==> config.mk <==
export PLATFORM = asap7
export DESIGN_NAME = ntt_addr_gen
export DESIGN_NICKNAME = d
export VERILOG_FILES = /design/src/rtl/ntt_addr_gen.sv
export SDC_FILE = /design/constraint.sdc
export NUM_CORES = 1
export LEC_CHECK = 0
export ABC_CLOCK_PERIOD_IN_PS = 308
export BUFFER_PORTS_ARGS = -buffer_cell BUFx2_ASAP7_75t_R
export CAP_MARGIN = 5
export CORE_MARGIN = 2
export CORE_UTILIZATION = 50
export CORNER = TC
export CTS_CLUSTER_SIZE = 8
export DETAILED_ROUTE_END_ITERATION = 10
export HOLD_SLACK_MARGIN = 3.0
export PLACE_DENSITY = 0.77
export RECOVER_POWER = 50
export SLEW_MARGIN = 20
export SYNTH_ARGS = -nofsm -noshare
export SYNTH_HDL_FRONTEND = slang
export SYNTH_SLANG_ARGS = --single-unit
==> constraint.sdc <==
# times in ps, capacitances in fF
create_clock -name clk_i -period 308 [get_ports clk_i]
set_input_delay 61.6 -clock clk_i [delete_from_list [all_inputs] [get_ports clk_i]]
set_output_delay 61.6 -clock clk_i [all_outputs]
set_load 5 [all_outputs]
==> src/rtl/ntt_addr_gen.sv <==
// ntt_addr_gen: per-lane port-A address, olen and zeta index sequencer for the 8-BU 256-point NTT/INTT.
// Latency: outputs are registered; start at edge T gives the first valid butterfly at edge T+1.
// Backpressure: none by default; with ADDR_GEN_STALL_EN, stall_i freezes RUN/GAP counters and all outputs.
module ntt_addr_gen #(
    parameter int ADDR_WIDTH = 8,
    parameter int ADDR_ZETA  = 7,
    parameter int GAP_CYCLES = 4
) (
    input  logic                      clk_i,
    input  logic                      rst_i,
    input  logic                      start_decode,
    input  logic                      is_NTT,
`ifdef ADDR_GEN_STALL_EN
    input  logic                      stall_i,
`endif
    output logic [8*ADDR_WIDTH-1:0]   addr_core_o,
    output logic [7:0]                olen,
    output logic [8*ADDR_ZETA-1:0]    addr_zeta_o,
    output logic                      valid_o,
    output logic [2:0]                layer_o,
    output logic                      busy_o,
    output logic                      done_o
);

    localparam int         LANES      = 8;
    localparam logic [1:0] S_IDLE     = 2'd0;
    localparam logic [1:0] S_RUN      = 2'd1;
    localparam logic [1:0] S_GAP      = 2'd2;
    localparam logic [1:0] S_DONE     = 2'd3;
    localparam logic [2:0] LAST_LAYER = 3'd6;
    localparam logic [3:0] GAP_LAST   = (GAP_CYCLES > 0) ? 4'(GAP_CYCLES - 1) : 4'd0;

    logic [1:0] state;
    logic       mode;
    logic [2:0] layer;
    logic [3:0] cnt;
    logic [3:0] gap_cnt;
    logic       hold;

    logic [2:0] shift_s;
    logic [7:0] len_c;
    logic [6:0] lane_mask;
    logic [6:0] lane_b;
    logic [6:0] lane_g;
    logic [7:0] lane_addr;
    logic [7:0] lane_zeta;
    logic [8*ADDR_WIDTH-1:0] addr_nxt;
    logic [8*ADDR_ZETA-1:0]  zeta_nxt;

`ifdef ADDR_GEN_STALL_EN
    assign hold = stall_i && ((state == S_RUN) || (state == S_GAP));
`else
    assign hold = 1'b0;
`endif

    always_ff @(posedge clk_i or negedge rst_i) begin
        if (!rst_i) begin
            state   <= S_IDLE;
            mode    <= 1'b0;
            layer   <= 3'd0;
            cnt     <= 4'd0;
            gap_cnt <= 4'd0;
        end else if (!hold) begin
            case (state)
                S_IDLE: begin
                    if (start_decode) begin
                        state <= S_RUN;
                        mode  <= is_NTT;
                        layer <= 3'd0;
                        cnt   <= 4'd0;
                    end
                end
                S_RUN: begin
                    // cnt wraps 15 -> 0, which is exactly the next layer's first cycle
                    cnt <= cnt + 4'd1;
                    if (cnt == 4'd15) begin
                        if (layer == LAST_LAYER) begin
                            state <= S_DONE;
                        end else if (GAP_CYCLES > 0) begin
                            state   <= S_GAP;
                            gap_cnt <= GAP_LAST;
                        end else begin
                            layer <= layer + 3'd1;
                        end
                    end
                end
                S_GAP: begin
                    if (gap_cnt == 4'd0) begin
                        state <= S_RUN;
                        layer <= layer + 3'd1;
                        cnt   <= 4'd0;
                    end else begin
                        gap_cnt <= gap_cnt - 4'd1;
                    end
                end
                S_DONE:  state <= S_IDLE;
                default: state <= S_IDLE;
            endcase
        end
    end

    // len is a power of two, so addr is b with a zero bit inserted at position log2(len)
    always_comb begin
        shift_s   = mode ? (3'd7 - layer) : (layer + 3'd1);
        len_c     = 8'd1 << shift_s;
        lane_mask = 7'(len_c - 8'd1);
        lane_b    = '0;
        lane_g    = '0;
        lane_addr = '0;
        lane_zeta = '0;
        addr_nxt  = '0;
        zeta_nxt  = '0;
        for (int i = 0; i < LANES; i++) begin
            lane_b    = {3'(i), cnt};
            lane_g    = lane_b >> shift_s;
            lane_addr = {lane_b & ~lane_mask, 1'b0} | {1'b0, lane_b & lane_mask};
            lane_zeta = mode ? ((8'd1 << layer) + {1'b0, lane_g})
                             : ((8'd128 >> layer) - 8'd1 - {1'b0, lane_g});
            addr_nxt[i*ADDR_WIDTH +: ADDR_WIDTH] = ADDR_WIDTH'(lane_addr);
            zeta_nxt[i*ADDR_ZETA  +: ADDR_ZETA]  = ADDR_ZETA'(lane_zeta);
        end
    end

    always_ff @(posedge clk_i or negedge rst_i) begin
        if (!rst_i) begin
            addr_core_o <= '0;
            addr_zeta_o <= '0;
            olen        <= 8'd0;
            valid_o     <= 1'b0;
            layer_o     <= 3'd0;
            busy_o      <= 1'b0;
            done_o      <= 1'b0;
        end else if (!hold) begin
            valid_o <= (state == S_RUN);
            busy_o  <= (state != S_IDLE);
            done_o  <= (state == S_DONE);
            layer_o <= layer;
            if (state == S_RUN) begin
                addr_core_o <= addr_nxt;
                addr_zeta_o <= zeta_nxt;
                olen        <= len_c;
            end
        end
    end

endmodule

==> results.yml, run 1 <==
yosys:
  synth_area_per_cell_um2: 0.1277
  synth_warnings: 1
  synth_area_leaders: "DFFASRHQNx1 38%, BUFx2 7.8%, AO21x1 7.6%, INVx1 4.6%, OA21x2 4.5%"
  synth_area_um2: 92.20
  yosysUniqueCellTypes: 40
  yosysTopAreaCellShare: 0.3782
  synth_area_leader_cell: "DFFASRHQNx1"
  synth_seq_cells: 92
  syn_inst: 722
  ys_seq_area_frac: 0.3782
setup_path:
  critPathArrivalTime_ps: 398
  cp_max_fo: 5
  required_ps: 369
  critical_path_class: "flop to flop"
  worstSetupEndpointType: "flop"
  critPathLaunchType: "flop"
routing:
  wl_um: 2418
  drt_iter0_drc: 267
  vias_per_cell: 7.007
  first_pass_iters: 4
  wl_per_cell_um: 2.227
  drcViolationCount: 0
  dr_total_vias: 7610
  ant_nets: 0
power:
  power_density_nw_per_um2: 4130
  max-vdd-ir-drop_v: 0.002567
  p_leak_nw: 132.5
  power.total_w: 0.0004819
timing:
  slew_violations: 93
  fmax_mhz: 2966
  rsz0062_at_grt: "yes"
  fin_ws_ps: -29.20
  final_hold_viol_count: 0
  min_period_over_period: 1.095
  setup_viol: 53
  layout_min_cycle_time_ps: 337.2
  maxSlewHeadroom: -0.2993
  worst_pin_slew_ps: 415.8
  fin_hold_ws_ps: 12.24
  fin_worst_skew_ps: 5.229
global_route:
  grt.m4_usage: 0.03547
  grt_start_max_net_pins: 93
  use_m2: 0.2082
  grt-ovfl-total: 0
  grt.busiest_layer: "M2"
  gr-usage-all-layers: 0.09334
  grt_use_m3: 0.1881
  grt_pass1_vias: 6869
  grt_pass1_wl_um: 3679
floorplanning:
  io_pins: 138
  die_w_um: 17.58
  rows: 49
  start_util: 0.5162
  dieArea_um2: 309.0
  die-height_um: 17.58
  core_area_um2: 178.6
final_layout:
  drive_gt1_frac: 0.4332
  layout.nets: 987
  multi_input_area_um2: 45.84
  fill_cells: 947
  num_antenna_cells: 0
  design_area_um2: 116.7
  final_util: 0.6533
  area_growth_pct: 26.55
  regArea_um2: 34.88
cts:
  cts-root-buf: "BUFx4"
  clkTransAtPathRegs_ps: 27
  cts_tree: "built"
  clock_path_buffers: 2
  numCtsBuffers: 9
  cts_hold_buf: 0
  clk_latency_ps: 67
  cts.htree.levels: 3
  cts_sinks: 92
place:
  numPortBuffers: 129
  preCtsSetupSlack_ps: -26.88
  dpl_cell_area_um2: 111.7
  gp_congestion: 0.6171
  dp_hpwl_um: 1870
min_path:
  min_path_type: "primary input to flop"
outcome:
  status: "finished with violations"
  violations: "slew limit, setup timing"
run:
  cap_viol_max_count: 0
cells by family after synthesis:
group	count (synthesis)	synth area share
AO/OA/AOI/OAI	236	0.2886
XOR/XNOR	19	0.03305
buffers and inverters	202	0.1314
flip-flops	92	0.3782
other	2	0.0009488
AND/OR/NAND/NOR	171	0.1678
power breakdown:
| part | leakage (nW) | internal [W] | switching, W |
|---|---|---|---|
| combinational | 115 | 0.000000678 | 0.0000184 |
| sequential | 15.3 | 0.000232 | 0 |
| clock | 2.55 | 0.000107 | 0.000124 |
sequential cells by signal, indices dropped and copies added, names as in the netlist:
| name | count |
|---|---|
| busy_o | 1 |
| addr_core_o | 12 |
| done_o | 1 |
| layer_o | 3 |
| cnt | 4 |
| layer | 3 |
| addr_zeta_o | 52 |
| mode | 1 |
| valid_o | 1 |
| state | 2 |
| gap_cnt | 4 |
| olen | 8 |
metrics by stage:
stage	std cells	TNS, ps
CTS	1081	-650.9
global route	1086	-1334
global placement	1053	-473.1
finish	1086	-911.6
detailed placement	1053	-582.4
floorplan	820	-287.1
Yosys cell counts (all sizes together):
| library cell | count |
|---|---|
| AO32 | 7 |
| OAI22 | 2 |
| AND3 | 26 |
| AO222 | 1 |
| NAND3 | 3 |
| AOI221 | 2 |
| OA21 | 41 |
| OR2 | 11 |
| AOI211 | 3 |
| NAND2 | 41 |
| BUF | 106 |
| AOI22 | 13 |
| AND2 | 37 |
| AO211 | 2 |
| OA22 | 6 |
| AO31 | 1 |
| OAI21 | 9 |
| NOR2 | 15 |
| AND4 | 6 |
| AO221 | 12 |
| AO22 | 6 |
| XNOR2 | 17 |
| TIELO | 1 |
| OR3 | 28 |
| DFFASRHQN | 92 |
| XOR2 | 2 |
| AOI21 | 31 |
| OA211 | 17 |
| OR4 | 4 |
| INV | 96 |
| TIEHI | 1 |
| AO21 | 81 |
| OA31 | 2 |
critical path: stages, from the launching register on:
cell	delay, ps
DFFASRHQNx1	66
BUFx6f	24
AND4x2	41
AO32x2	38
AOI21x1	21
AO21x2	36
AO32x1	38
OR3x1	30
OA211x2	35
layout make-up:
type | count | share of cell area
multi-input cells | 426 | 0.3929
flip-flops and latches | 92 | 0.2989
repair buffers | 258 | 0.1927
tie cells | 100 | 0.03749
inverters | 96 | 0.03661
well taps | 98 | 0.02449
clock buffers | 13 | 0.01437
clock inverters | 3 | 0.002624
placed cells by master (no fill, tap or decap), types with 17 or more instances in the layout:
cell type    synthesis  layout
BUFx2               99     134
BUFx3                5     100
INVx1               96      92
DFFASRHQNx1         92      92
TIEHIx1              1      92
AO21x1              80      80
OA21x2              41      41
NAND2x1             41      37
AND2x2              37      34
AOI21x1             31      31
OR3x1               28      28
AND3x1              26      25
OA211x2             17      17
XNOR2x2             17      17
BUFx6f               1      17
metal layers:
layer,vias to the layer above,wire (um)
M1,2796,-
M2,4081,817
M3,637,1164
M4,96,353
M5,0,82
M6,0,0
M7,-,0
path summary, 6_finish.rpt:
path | start | end | slack, ps | cells past startpoint
max | mode | addr_zeta_o[34] | -29 | 8
min | is_NTT | mode | 12 | 2
max reg2reg | mode | addr_zeta_o[34] | -29 | 8
min reg2reg | addr_core_o[56] | addr_core_o[56] | 56 | 1
max in group asynchronous | rst_i | addr_zeta_o[18] | 134 | 2
min in group asynchronous | rst_i | addr_core_o[30] | 89 | 2
what timing repair did:
| item | 4_1_cts | 5_1_grt |
|---|---|---|
| resized for setup | 28 | 7 |
| cloned | 1 | 0 |
| pin swaps | 29 | 19 |
| setup endpoints to repair | 49 | 54 |
| setup buffers | 11 | 6 |
(Power assumes the default switching activity.)
==> run 2, diff against run 1 <==
Settings changed: SETUP_SLACK_MARGIN set to 30.0.
==> results.yml, run 2 (synthesis results as in run 1) <==
cts:
  cts-root-buf: "BUFx4"
  clock_path_buffers: 2
  clkTransAtPathRegs_ps: 29
  cts_tree: "built"
  numCtsBuffers: 9
  cts_sinks: 92
  cts.htree.levels: 3
  clk_latency_ps: 68
final_layout:
  design_area_um2: 119.5
  final_cell_mix: "131 x BUFx2, 111 x BUFx3, 92 x DFFASRHQNx1, 92 x TIEHIx1, 87 x INVx1"
  multi_input_area_um2: 46.83
  layout.nets: 1005
  final_util: 0.6691
  num_antenna_cells: 0
  regArea_um2: 34.88
  area_growth_pct: 29.60
  top_regs: "addr_zeta_o x52, addr_core_o x12, olen x8"
  drive_gt1_frac: 0.4612
  fill_cells: 931
  largest_reg_flops: 52
  largest_register: "addr_zeta_o"
  instances_no_fill: 1104
  final_common_cell: "BUFx2"
routing:
  ant_nets: 0
  first_pass_iters: 4
  wl_m3_um: 1251
  top_layer: "M5"
  vias_per_cell: 7.161
  drcViolationCount: 0
  drt_iter0_drc: 240
  wl_m2_um: 828
  dr_total_vias: 7906
  wl_um: 2520
  wl_m4_um: 350
  wl_per_cell_um: 2.283
setup_path:
  critical_path_class: "flop to flop"
  cp_max_fo: 8
  critPathArrivalTime_ps: 401
  required_ps: 370
  worstSetupEndpointType: "flop"
  critPathLaunchType: "flop"
outcome:
  violations: "slew limit, setup timing"
  status: "finished with violations"
min_path:
  min_path_type: "primary input to flop"
global_route:
  grt_start_max_net_pins: 93
  grt_pass1_wl_um: 3692
  grt-ovfl-total: 0
  grt_pass1_vias: 6793
  gr-usage-all-layers: 0.09409
place:
  numPortBuffers: 129
  dpl_cell_area_um2: 112.4
  dp.cells: 1062
  gp_congestion: 0.6154
  dp_hpwl_um: 1909
timing:
  setup_viol: 55
  worst_pin_slew_ps: 426.7
  layout_min_cycle_time_ps: 338.6
  final_hold_viol_count: 0
  rsz0062_at_grt: "yes"
  fin_worst_skew_ps: 6.044
  fin_ws_ps: -30.57
  min_period_over_period: 1.099
  maxSlewHeadroom: -0.3334
  fmax_mhz: 2954
  slew_violations: 93
floorplanning:
  die-height_um: 17.58
  die_w_um: 17.58
  core_area_um2: 178.6
  start_util: 0.5162
  rows: 49
  io_pins: 138
  dieArea_um2: 309.0
power:
  p_leak_nw: 138.9
  power_density_nw_per_um2: 4050
  max-vdd-ir-drop_v: 0.002119
run:
  cap_viol_max_count: 0
[run 2: changes by cell type in the layout (fill, tap and decap cells not counted), moves of 3 or more]
cell     delta
BUFx3      +11
BUFx6f      +9
NAND2x1     -7
NAND2x2     +7
INVx2       +6
INVx1       -5
AND3x1      -3
BUFx2       -3
[run 2: power breakdown]
part           total (W)  internal (W)  switching, W
clock network   0.000233      0.000107      0.000126
logic          0.0000193   0.000000679     0.0000185
registers       0.000232      0.000232             0
total           0.000484      0.000340      0.000144
[run 2: area by class of cell]
cell class | count | area share
sequential | 92 | 0.2918
clock buffer | 13 | 0.01403
timing repair buffer | 275 | 0.2029
tap | 98 | 0.02391
inverter | 96 | 0.03624
clock inverter | 3 | 0.002562
multi-input combinational | 427 | 0.3919
tie | 100 | 0.03660
[run 2: final timing paths]
check                                start         endpoint  slack (ps)  depth (start not counted)
setup reg to reg                  layer[2]  addr_zeta_o[34]         -31                          9
hold / removal                      is_NTT             mode          10                          2
min in group asynchronous            rst_i   addr_zeta_o[9]          94                          2
max in group asynchronous            rst_i           cnt[1]         128                          2
setup / recovery                  layer[2]  addr_zeta_o[34]         -31                          9
hold reg to reg            addr_zeta_o[24]  addr_zeta_o[24]          56                          1
[run 2: through the flow]
step                hold slack [ps]  power [W]  setup TNS, ps  setup slack, ps
floorplan                     40.44  0.0002522         -289.3           -17.01
global placement              56.67  0.0002588         -660.9           -30.04
detailed placement            56.95  0.0002589         -800.6           -38.65
CTS                           10.79  0.0004865         -685.3           -24.93
global route                  9.661  0.0004971          -1193           -35.75
finish                        10.23  0.0004840         -956.5           -30.57
[run 2: critical path, cell delays in order, from the launching register on]
cell and delay [ps]:
DFFASRHQNx1 82, BUFx6f 33, BUFx3 23, NAND3x2 14, AO211x2 39, AND2x2 27
AOI21x1 9, AO32x1 38, OR3x1 30, OA211x2 35
[run 2: timing repair]
item / 4_1_cts / 5_1_grt
gates cloned: 1 / 0
hold buffers: 0 / 0
gates resized for setup: 36 / 25
setup endpoints to repair: 66 / 71
setup buffers: 16 / 9
pin swaps: 34 / 44
[run 2: routing by layer]
layer	vias to the layer above	track usage
M1	2834	-
M4	109	0.03150
M3	693	0.1943
M5	0	0.02531
M7	-	0
M2	4270	0.2064
M6	0	0
